### src/rtl/mcu_output_arbiter_if.sv
// mcu_output_arbiter_if: requester words in, one handshaked word channel out to the MCU
interface mcu_output_arbiter_if #(
    parameter int NUM_REQ = 3,
    parameter int DATA_W  = 16
);
    localparam int GW = $clog2(NUM_REQ);
    logic [NUM_REQ-1:0]        req_valid;
    logic [NUM_REQ-1:0]        req_ready;
    logic [NUM_REQ*DATA_W-1:0] req_data;
    logic                      cts;
    logic [DATA_W-1:0]         output_data;
    logic                      rts;
    logic [GW-1:0]             grant_id;
    logic                      timeout;
    logic [7:0]                drop_count;
    modport master (
        input  req_valid, req_data, cts,
        output req_ready, output_data, rts, grant_id, timeout, drop_count
    );
    modport slave (
        output req_valid, req_data, cts,
        input  req_ready, output_data, rts, grant_id, timeout, drop_count
    );
endinterface

### src/rtl/mcu_output_arbiter.sv
// mcu_output_arbiter: round-robin share of the MCU output word channel with 4-phase rts/cts
module mcu_output_arbiter #(
    parameter int NUM_REQ     = 3,
    parameter int DATA_W      = 16,
    parameter int CTS_TIMEOUT = 255
) (
    input  logic                 clk,
    input  logic                 reset,
    input  logic                 enable,
    mcu_output_arbiter_if.master bus
);
    localparam int GW = $clog2(NUM_REQ);
    localparam int TW = $clog2(CTS_TIMEOUT + 1);
    localparam logic [TW-1:0] LIMIT = TW'(CTS_TIMEOUT - 1);
    typedef enum logic [1:0] {IDLE, SEND, RELEASE} state_t;
    state_t            state;
    logic [TW-1:0]     timer;
    logic [GW-1:0]     rr_ptr;
    logic [GW-1:0]     win;
    logic              any;
    logic              stall;
    logic [DATA_W-1:0] slot [NUM_REQ];
    function automatic logic [GW-1:0] wrap(input int v);
        return GW'(v % NUM_REQ);
    endfunction
    for (genvar g = 0; g < NUM_REQ; g++) begin : g_slot
        assign slot[g] = bus.req_data[g*DATA_W +: DATA_W];
    end
    // Scan farthest-first so the nearest valid index after rr_ptr is the one left standing
    always_comb begin
        win = '0;
        any = 1'b0;
        for (int k = NUM_REQ; k >= 1; k--)
            if (bus.req_valid[wrap(int'(rr_ptr) + k)]) begin
                win = wrap(int'(rr_ptr) + k);
                any = 1'b1;
            end
    end
    assign bus.req_ready = (state == IDLE && enable && reset && any) ? NUM_REQ'(1) << win : '0;
    // SEND waits for cts to rise, RELEASE waits for it to fall
    assign stall = (state == SEND) ? !bus.cts : bus.cts;
    always_ff @(posedge clk) begin
        if (!reset) begin
            state           <= IDLE;
            timer           <= '0;
            rr_ptr          <= GW'(NUM_REQ - 1);
            bus.output_data <= '0;
            bus.rts         <= 1'b0;
            bus.grant_id    <= '0;
            bus.timeout     <= 1'b0;
            bus.drop_count  <= '0;
        end else if (enable) begin
            bus.timeout <= 1'b0;
            if (state == IDLE) begin
                if (any) begin
                    bus.output_data <= slot[win];
                    bus.grant_id    <= win;
                    rr_ptr          <= win;
                    bus.rts         <= 1'b1;
                    timer           <= '0;
                    state           <= SEND;
                end
            end else if (!stall) begin
                bus.rts <= 1'b0;
                timer   <= '0;
                state   <= (state == SEND) ? RELEASE : IDLE;
            end else if (timer == LIMIT) begin
                bus.rts        <= 1'b0;
                bus.timeout    <= 1'b1;
                bus.drop_count <= bus.drop_count + 8'(bus.drop_count != 8'hFF);
                state          <= IDLE;
            end else begin
                timer <= timer + TW'(1);
            end
        end
    end
endmodule
### src/flat_wrapper.sv
// flat-port wrapper written by rule: the top's interface ports become plain ports
module mcu_output_arbiter_flat 
#(
    parameter int NUM_REQ     = 3,
    parameter int DATA_W      = 16,
    parameter int CTS_TIMEOUT = 255
)
  (clk, reset, enable, bus_req_valid, bus_req_data, bus_cts, bus_req_ready, bus_output_data, bus_rts, bus_grant_id, bus_timeout, bus_drop_count);
  mcu_output_arbiter_if #(.NUM_REQ(NUM_REQ), .DATA_W(DATA_W)) bus_i ();
  input  logic clk;
  input  logic reset;
  input  logic enable;
  input wire logic [$bits(bus_i.req_valid)-1:0] bus_req_valid;
  input wire logic [$bits(bus_i.req_data)-1:0] bus_req_data;
  input wire logic [$bits(bus_i.cts)-1:0] bus_cts;
  output wire logic [$bits(bus_i.req_ready)-1:0] bus_req_ready;
  output wire logic [$bits(bus_i.output_data)-1:0] bus_output_data;
  output wire logic [$bits(bus_i.rts)-1:0] bus_rts;
  output wire logic [$bits(bus_i.grant_id)-1:0] bus_grant_id;
  output wire logic [$bits(bus_i.timeout)-1:0] bus_timeout;
  output wire logic [$bits(bus_i.drop_count)-1:0] bus_drop_count;
  assign bus_i.req_valid = bus_req_valid;
  assign bus_i.req_data = bus_req_data;
  assign bus_i.cts = bus_cts;
  assign bus_req_ready = bus_i.req_ready;
  assign bus_output_data = bus_i.output_data;
  assign bus_rts = bus_i.rts;
  assign bus_grant_id = bus_i.grant_id;
  assign bus_timeout = bus_i.timeout;
  assign bus_drop_count = bus_i.drop_count;
  mcu_output_arbiter #(.NUM_REQ(NUM_REQ), .DATA_W(DATA_W), .CTS_TIMEOUT(CTS_TIMEOUT)) u_core (.clk(clk), .reset(reset), .enable(enable), .bus(bus_i));
endmodule
### config.mk
export PLATFORM = ihp-sg13g2
export DESIGN_NAME = mcu_output_arbiter_flat
export DESIGN_NICKNAME = d
export VERILOG_FILES = /design/src/rtl/mcu_output_arbiter_if.sv /design/src/rtl/mcu_output_arbiter.sv /design/src/flat_wrapper.sv
export SDC_FILE = /design/constraint.sdc
export NUM_CORES = 1
export LEC_CHECK = 0
export ABC_AREA = 1
export BUFFER_PORTS_ARGS = -buffer_cell sg13g2_buf_2
export CORE_UTILIZATION = 52
export CTS_CLUSTER_DIAMETER = 50
export DETAILED_ROUTE_END_ITERATION = 10
export PLACE_DENSITY_LB_ADDON = 0.2
export SETUP_SLACK_MARGIN = 0.4
export SYNTH_ARGS = -nofsm -noshare
export SYNTH_HDL_FRONTEND = slang
export SYNTH_SLANG_ARGS = --single-unit
### constraint.sdc
create_clock -name clk -period 1.54 [get_ports clk]
set_input_delay 0.077 -clock clk [delete_from_list [all_inputs] [get_ports clk]]
set_output_delay 0.077 -clock clk [all_outputs]
set_load 0.05 [all_outputs]
==> results.json, run 1 <==
{
  "min_period_over_period_pct": 81.2,
  "h-tree-depth": 3,
  "intPower_uw": 1900,
  "metal2_length_mm": 5.70,
  "reg2reg_slack_ns": 0.30,
  "cts_root_buf": "buf_4",
  "cts_tree": "done",
  "cts_made_buffers": 9,
  "max_stage_delay_ns": 0.22,
  "report.final.slew_viol_count": 0,
  "place_hpwl_mm": 7.19,
  "synth.avg_cell_area_um2": 13.3,
  "ant_nets": 0,
  "hold_viol": 0,
  "io_buffers": 85,
  "final_area_um2": 6270,
  "switching_share_pct": 23.3,
  "dp.cells": 456,
  "clk_pin_slew_ns": 0.04,
  "worstSetupPathType": "flop to output port",
  "tns_ns": 0,
  "clockBufferDepth": 2,
  "die_h_um": 126,
  "outcome": "finished clean",
  "ys_seq_area_share_pct": 42.9,
  "grt_pass1_vias": 2453,
  "ios": 86,
  "drv_fanout": 0,
  "worstPathMaxFanout": 3,
  "p_total_uw": 2480,
  "syn_inst": 327,
  "ir_worst_vdd_mv": 2.99,
  "seqPwrFrac_pct": 58.1,
  "final_cells": 511,
  "syn_area_um2": 4330,
  "vias_per_cell": 4.94,
  "whs_ns": 0.0376,
  "startpoint": "u_core.rr_ptr[1]",
  "min-delay-start": "reset",
  "setup_viol": 0,
  "path_delay_family": "simple AND/OR/NAND/NOR gates",
  "synth.ff_latch_count": 38,
  "min_path_type": "input port to flop",
  "cts_hold_buf": 0,
  "grt_max_degree": 9,
  "n_tap_cell": 0,
  "wl_metal3_mm": 3.94,
  "power.leakage_uw": 0.154,
  "drt-initial-drc-count": 111,
  "wl_per_cell_um": 20.0,
  "routabilityCongestion": 0.542,
  "skew_ns": 0.00944,
  "die-area_um2": 16000,
  "rsz0062_at_grt": "yes",
  "min_period_ns": 1.25,
  "p_per_area_nw_per_um2": 396,
  "firstDrtPassIters": 4,
  "cp.buffers_inverters": 2,
  "antenna_found_initial": 0,
  "drv_cap": 0,
  "grt_overflow_total": 0,
  "start_util_pct": 55.0,
  "drive_above_1_share_pct": 36.8,
  "ys_warn_count": 1,
  "tightestPinTransition_ns": 0.251,
  "grt_pass1_wl_mm": 14.6,
  "crit-reg2reg-launch": "u_core.rr_ptr[1]",
  "drc": 0,
  "grtUsageTotal_pct": 8.27,
  "die_x_um": 126,
  "crit_chain": "xnor2_1 > nand2_1 > nand3_1 > nand2_1 > nand2_2 > nand2_2 > buf_8 > nor2b_2 > buf_8",
  "wl_metal4_um": 477,
  "startpoint_type": "flop",
  "diodes": 0,
  "final_nets": 562,
  "synth_cell_type_count": 27,
  "insertion_delay_ns": 0.23,
  "crit_required_ns": 1.46,
  "p_clk_share_pct": 19.8,
  "combPwrFrac_pct": 22.1,
  "cts.sinks": 38,
  "routed_wirelength_mm": 10.2,
  "end_kind": "output port",
  "slew_headroom_pct": 90.0,
  "synthToLayoutAreaGrowth_pct": 44.7,
  "p_sw_uw": 579,
  "core-area_um2": 7890,
  "vias": 2522,
  "cp_slowest_cell": "dfrbpq_2",
  "dpl_cell_area_um2": 5370,
  "rows": 23,
  "max_freq_ghz": 0.800,
  "arrival_ns": 1.17
}
==> flip-flops by register name (all words and copies together), names as in the netlist <==
register and count:
u_core.bus.drop_count 8, u_core.bus.timeout 1, u_core.timer 8, u_core.bus.grant_id 1
u_core.rr_ptr 2, u_core.bus.output_data 16, u_core.state 2
==> stage by stage <==
step	utilization [%]	worst slack [ns]
3_5_place_dp	68.1	0.310
2_1_floorplan	-	0.392
3_3_place_gp	68.1	0.329
5_1_grt	79.5	0.180
4_1_cts	73.4	0.324
6_report	79.5	0.289
==> cell families (layout without fill, tap and decap cells) <==
family	count (synthesis)	in the layout	share of synthesized area [%]
xor gates and xnor gates	6	6	2.01
AOI/OAI and AO/OA	38	38	9.29
and+or+nand+nor	177	177	35.0
DFF	38	38	42.9
other	1	38	0.167
buffers and inverters	67	214	10.6
==> worst min-delay path: cells and delay by family <==
kind	cells	cell delay [ns]
AOI/OAI and AO/OA	2	0.08
buffers and inverters	1	0.08
==> cells in the final DEF (no fill, tap or decap) <==
master    count
inv_2         7
a21oi_2      11
buf_2        91
nor3_2        5
nor3_1        7
nand2b_2      1
dfrbpq_1     27
a22oi_1       1
a21o_1        2
buf_16        2
nor2b_1      22
dfrbpq_2     11
inv_1        49
buf_4         9
o21ai_1       4
nand3_1      37
xnor2_1       4
buf_8        14
nor2_2        9
tiehi        38
nand4_1       1
a21oi_1      20
inv_4         4
nand2_1      57
nor2_1       13
nand2_2      17
nand3b_1      1
xor2_1        2
nor2b_2       7
buf_1        38
==> per-layer routing <==
layer   GRT usage (%)  up-vias  share of wire [%]
Metal1              -     1377                  -
Metal2           21.8     1074                 56
Metal3           12.4       67                 39
Metal4              0        4                4.7
Metal5              0        -               0.78
==> synth_stat cells <==
cell type | count | share of area [%]
nand4_1 | 1 | 0.25
a21o_1 | 2 | 0.59
nor2_2 | 3 | 0.75
nor3_1 | 11 | 2.3
nand2_1 | 63 | 11
nand3b_1 | 1 | 0.29
nor2b_2 | 4 | 1.2
a21oi_1 | 22 | 4.6
xor2_1 | 2 | 0.67
inv_4 | 1 | 0.25
nand2_2 | 11 | 2.8
nor3_2 | 1 | 0.38
nand3_1 | 37 | 7.7
buf_1 | 4 | 0.67
a21oi_2 | 9 | 3.0
xnor2_1 | 4 | 1.3
a22oi_1 | 1 | 0.25
nor2_1 | 19 | 3.2
buf_2 | 1 | 0.21
nand2b_2 | 1 | 0.33
nor2b_1 | 25 | 5.2
o21ai_1 | 4 | 0.84
inv_1 | 53 | 6.7
buf_8 | 4 | 2.2
inv_2 | 4 | 0.67
dfrbpq_1 | 38 | 43
tiehi | 1 | 0.17
==> repair_timing <==
action                                  4_1_cts  5_1_grt
setup buffers                                15       25
endpoints found under the setup margin       22       37
resized for setup                            27       52
endpoints found under the hold margin         0        0
pin swaps                                     6       19
==> area by class of cell <==
type | instances | area [um^2]
timing repair buffer | 141 | 1490
multi-input combinational | 221 | 2100
inverter | 58 | 350
clock inverter | 2 | 10.9
fill | 312 | 1620
tie | 38 | 276
sequential | 38 | 1880
clock buffer | 13 | 160
==> power by group through the flow <==
stage               Combinational (uW)  Sequential [uW]  Clock [uW]
floorplan                          217             1540           0
global placement                   428             1450           0
detailed placement                 433             1460           0
CTS                                483             1440         507
global route                       588             1440         561
finish                             548             1440         493
==> path summary, 6_finish.rpt <==
kind | endpoint | cells after the start
setup / recovery | bus_req_ready[0] | 9
hold / removal | u_core.bus.drop_count[0] | 3
setup reg to reg | u_core.bus.output_data[2] | 11
hold reg to reg | u_core.bus.drop_count[7] | 2
Note: power is estimated with default switching activity, not from simulation.
==> run 2, diff against run 1 <==
Settings changed: CORE_UTILIZATION 52 to 47.
Clock period 1.54 ns to 1.1 ns, I/O delays scaled along.
==> results.json, run 2 (synthesized netlist as in run 1, its figures left out) <==
{
  "place_hpwl_mm": 7.58,
  "crit_required_ns": 1.04,
  "skew_ns": 0.00599,
  "die_h_um": 131,
  "largest_register_ffs": 16,
  "reg.largest.list": "u_core.bus.output_data (16), u_core.bus.drop_count (8), u_core.timer (8)",
  "grtUsageTotal_pct": 7.85,
  "routabilityCongestion": 0.538,
  "firstDrtPassIters": 4,
  "cp_slowest_cell": "dfrbpq_2",
  "die-area_um2": 17200,
  "end_kind": "output port",
  "rows": 25,
  "h-tree-depth": 3,
  "drive_above_1_share_pct": 41.1,
  "power.leakage_uw": 0.208,
  "n_tap_cell": 0,
  "wl_per_cell_um": 19.2,
  "whs_ns": 0.0215,
  "clk_pin_slew_ns": 0.05,
  "crit_chain": "inv_2 > nand2_2 > nor2_2 > nor2_2 > nand3_1 > nand2_1 > nand2_2 > nand2_2 > buf_8 > nor2b_2 > buf_8",
  "cts_made_buffers": 9,
  "worstSetupPathType": "flop to output port",
  "ir_worst_vdd_mv": 7.21,
  "multi_input_area_um2": 2180,
  "max_freq_ghz": 0.801,
  "min_path_type": "input port to flop",
  "drc": 0,
  "max_stage_delay_ns": 0.21,
  "min_period_over_period_pct": 114,
  "violations": "setup timing",
  "grt_max_degree": 9,
  "io_buffers": 85,
  "antenna_found_initial": 0,
  "layout_setup_ws_ns": -0.149,
  "ant_nets": 0,
  "cts.sinks": 38,
  "report.final.slew_viol_count": 0,
  "rsz0062_at_grt": "yes",
  "clockBufferDepth": 2,
  "grt_overflow_total": 0,
  "setup_viol": 22,
  "min_period_ns": 1.25,
  "cts_root_buf": "buf_4",
  "drv_fanout": 0,
  "worstPathMaxFanout": 4,
  "arrival_ns": 1.19,
  "routed_wirelength_mm": 9.89,
  "cts_hold_buf": 0,
  "drv_cap": 0,
  "n_fill_cell": 442,
  "drt-initial-drc-count": 108,
  "diodes": 0,
  "tightestPinTransition_ns": 0.227,
  "p_per_area_nw_per_um2": 537,
  "outcome": "finished, violations left",
  "ios": 86,
  "p_total_uw": 3450,
  "die_x_um": 131,
  "core-area_um2": 9030,
  "register_area_um2": 1890,
  "vias": 2469,
  "vias_per_cell": 4.80,
  "cts_tree": "done",
  "layout.cells.most_common": "buf_2",
  "final_nets": 564,
  "grt_pass1_vias": 2491,
  "largest-register": "u_core.bus.output_data",
  "worst_path_most_repeated_cell": "nand2_2",
  "synthToLayoutAreaGrowth_pct": 48.0,
  "hold_viol": 0,
  "start_util_pct": 48.0,
  "insertion_delay_ns": 0.23,
  "slew_headroom_pct": 90.9,
  "startpoint_type": "flop",
  "dp_slack_ns": -0.0450,
  "grt_pass1_wl_mm": 15.1,
  "layout_common_cells": "buf_2, inv_1, nand2_1"
}
==> run 2: cell types whose count changed in the layout (fill, tap and decap cells not counted), moves of 4 or more <==
cell      delta
buf_4        +8
buf_8        -4
buf_2        -5
dfrbpq_1     -5
dfrbpq_2     +5
nand2_2     +10
nand2_1     -10
==> run 2: per-stage QoR <==
stage	util (%)	setup TNS (ns)	instance area [um^2]	std cells
after floorplan	-	-0.0337	4760	364
after global placement	62.5	0	5640	473
after detailed placement	62.5	-0.353	5640	473
after CTS	69.7	-1.72	6290	509
after global routing	71.1	-5.03	6410	514
final	71.1	-2.24	6410	514
==> run 2: path summary, 6_finish.rpt <==
| path | startpoint | end | slack (ns) | cells past startpoint |
|---|---|---|---|---|
| setup reg to reg | u_core.rr_ptr[1] | u_core.bus.output_data[0] | -0.13 | 14 |
| hold reg to reg | u_core.bus.drop_count[7] | u_core.bus.drop_count[7] | 0.30 | 2 |
| hold / removal | bus_req_data[44] | u_core.bus.output_data[12] | 0.02 | 3 |
| setup / recovery | u_core.rr_ptr[1] | bus_req_ready[0] | -0.15 | 11 |
==> run 2: power by group <==
group / total [uW] / internal [uW] / switching [uW]
sequential: 2010 / 1980 / 33.1
clock: 714 / 357 / 358
combinational: 718 / 304 / 415
total: 3450 / 2640 / 805
==> run 2: worst max-delay path, delay by kind of cell, from the launching register on <==
kind                   cells  cell delay, ns
AND/OR/NAND/NOR            8            0.52
buffers and inverters      3            0.24
flip-flops                 1            0.21
==> run 2: layout make-up <==
| class | count | share of cell area (%) |
|---|---|---|
| multi-input combinational | 221 | 34.1 |
| timing repair buffer | 143 | 23.8 |
| clock inverter | 2 | 0.170 |
| clock buffer | 14 | 2.60 |
| inverter | 58 | 5.54 |
| sequential | 38 | 29.5 |
| tie | 38 | 4.30 |
==> run 2: routing by layer <==
layer   part of all wire [%]  GRT usage [%]  wire [um]  up-vias
Metal4                   2.2              0        222        3
Metal3                    37           10.6       3710       42
Metal5                 0.071              0          7        -
Metal1                     -              -          -     1377
Metal2                    60           22.3       5960     1047
==> run 2: repair_timing <==
| action | in CTS | in global routing |
|---|---|---|
| setup buffers | 20 | 5 |
| resized for setup | 55 | 15 |
| pin swaps | 11 | 11 |
| endpoints found under the setup margin | 41 | 46 |
==> run 3, diff against run 2 <==
Settings changed: REMOVE_ABC_BUFFERS set to 1.
==> results.json, run 3 (synthesized netlist as in run 1, its figures left out) <==
{
  "worstSetupPathType": "flop to output port",
  "post-route-util_pct": 75.9,
  "worst_path_most_repeated_cell": "nand2_2",
  "p_sw_uw": 814,
  "multi_input_area_um2": 2260,
  "start_util_pct": 48.0,
  "crit_chain": "inv_2 > nand2_2 > inv_2 > nand2_2 > o21ai_1 > buf_1 > inv_2 > nand2_2 > nand2_2 > nor2b_2 > buf_8",
  "die-area_um2": 17200,
  "skew_ns": 0.00498,
  "hold_viol": 0,
  "drv_fanout": 0,
  "startpoint_type": "flop",
  "power.leakage_uw": 0.197,
  "slew_headroom_pct": 93.5,
  "final_nets": 584,
  "n_fill_cell": 394,
  "reg.largest.list": "u_core.bus.output_data (16), u_core.bus.drop_count (8), u_core.timer (8)",
  "cp_slowest_cell": "dfrbpq_2",
  "intPower_uw": 2660,
  "whs_ns": 0.0255,
  "place_hpwl_mm": 7.61,
  "ios": 86,
  "wl_metal3_mm": 4.58,
  "grt_max_degree": 9,
  "cts_tree": "done",
  "report.final.slew_viol_count": 0,
  "drv_cap": 0,
  "min_period_ns": 1.25,
  "seqPwrFrac_pct": 58.1,
  "max_stage_delay_ns": 0.20,
  "arrival_ns": 1.20,
  "rows": 25,
  "cts.sinks": 38,
  "insertion_delay_ns": 0.23,
  "max_freq_ghz": 0.797,
  "min_path_type": "input port to flop",
  "h-tree-depth": 3,
  "cts_root_buf": "buf_4",
  "cp.buffers_inverters": 5,
  "violations": "setup timing",
  "combPwrFrac_pct": 23.7,
  "drive_above_1_share_pct": 47.3,
  "drt-initial-drc-count": 117,
  "synthToLayoutAreaGrowth_pct": 58.1,
  "io_buffers": 85,
  "grt_overflow_total": 0,
  "cts_hold_buf": 0,
  "clk_pin_slew_ns": 0.04,
  "ir_worst_vdd_mv": 4.79,
  "vias_per_cell": 5.10,
  "grt_pass1_vias": 2634,
  "register_area_um2": 1890,
  "ant_nets": 0,
  "path_delay_family": "simple AND/OR/NAND/NOR gates",
  "n_tap_cell": 0,
  "worstPathMaxFanout": 4,
  "die_h_um": 131,
  "routed_wirelength_mm": 11.1,
  "clockBufferDepth": 2,
  "grtUsageTotal_pct": 8.10,
  "outcome": "finished, violations left",
  "wl_metal4_um": 533,
  "core-area_um2": 9030,
  "wl_per_cell_um": 21.1,
  "p_clk_share_pct": 18.2,
  "rsz0062_at_grt": "yes",
  "p_per_area_nw_per_um2": 507,
  "die_x_um": 131,
  "vias": 2696,
  "drc": 0,
  "tightestPinTransition_ns": 0.162,
  "antenna_found_initial": 0,
  "grt_pass1_wl_mm": 15.6,
  "layout.cells.most_common": "buf_2",
  "crit_required_ns": 1.04,
  "largest-register": "u_core.bus.output_data",
  "layout_common_cells": "buf_2, inv_1, tiehi",
  "min_period_over_period_pct": 114,
  "metal2_length_mm": 6.03,
  "switching_share_pct": 23.4,
  "cts_made_buffers": 9,
  "layout_setup_ws_ns": -0.154,
  "routabilityCongestion": 0.560,
  "setup_viol": 26,
  "firstDrtPassIters": 4,
  "diodes": 0,
  "largest_register_ffs": 16,
  "end_kind": "output port"
}
-- run 3: cell types whose count changed in the layout (fill, tap and decap cells not counted), moves of 6 or more --
cell and delta:
buf_8 +17, nand2_1 -10, nand2_2 +10, buf_2 +7, a21oi_1 -6, a21oi_2 +6
-- run 3: path summary, 6_finish.rpt --
path	start	to	slack, ns	cells after the start
worst max register to register	u_core.rr_ptr[1]	u_core.bus.output_data[1]	-0.15	14
worst min register to register	u_core.bus.drop_count[7]	u_core.bus.drop_count[7]	0.29	2
worst min-delay path	bus_req_data[45]	u_core.bus.output_data[13]	0.03	3
worst max-delay path	u_core.rr_ptr[1]	bus_req_ready[0]	-0.15	11
-- run 3: worst min-delay path, cell delays in order --
cell and delay [ns]:
buf_2 0.06, a21oi_2 0.05, nand2_1 0.03
-- run 3: cell type report --
cell class / instances / share of cell area (%)
clock inverter: 2 / 0.159
inverter: 58 / 5.24
multi-input combinational: 221 / 33.0
tie: 38 / 4.02
timing repair buffer: 163 / 28.1
sequential: 38 / 27.6
clock buffer: 9 / 1.91
-- run 3: stage by stage --
| stage | setup slack [ns] | power (uW) | instances | setup TNS [ns] | area [um^2] |
|---|---|---|---|---|---|
| 2_1_floorplan | -0.489 | 2410 | 355 | -6.17 | 4470 |
| 3_3_place_gp | -0.0282 | 2660 | 476 | -0.0839 | 5550 |
| 3_5_place_dp | -0.0654 | 2670 | 476 | -0.700 | 5550 |
| 4_1_cts | -0.0895 | 3370 | 515 | -1.29 | 6350 |
| 5_1_grt | -0.265 | 3610 | 529 | -5.15 | 6850 |
| 6_report | -0.154 | 3480 | 529 | -2.39 | 6850 |
-- run 3: metal layers --
| metal | global-route usage [%] | up-vias | share of wire (%) |
|---|---|---|---|
| Metal2 | 20.7 | 1202 | 54 |
| Metal3 | 12.6 | 78 | 41 |
| Metal4 | 0.138 | 0 | 4.8 |
| Metal1 | - | 1416 | - |
| Metal5 | 0 | - | 0 |
-- run 3: timing repair --
item,CTS,global route
endpoints found under the setup margin,46,48
setup buffers,28,14
pin swaps,23,26
gates resized for setup,86,70
-- run 3: power by group through the flow --
stage | logic [uW] | clock network (uW) | registers (uW)
2_1_floorplan | 258 | 0 | 2160
3_3_place_gp | 625 | 0 | 2030
3_5_place_dp | 632 | 0 | 2040
4_1_cts | 703 | 649 | 2020
5_1_grt | 879 | 706 | 2020
6_report | 823 | 633 | 2020
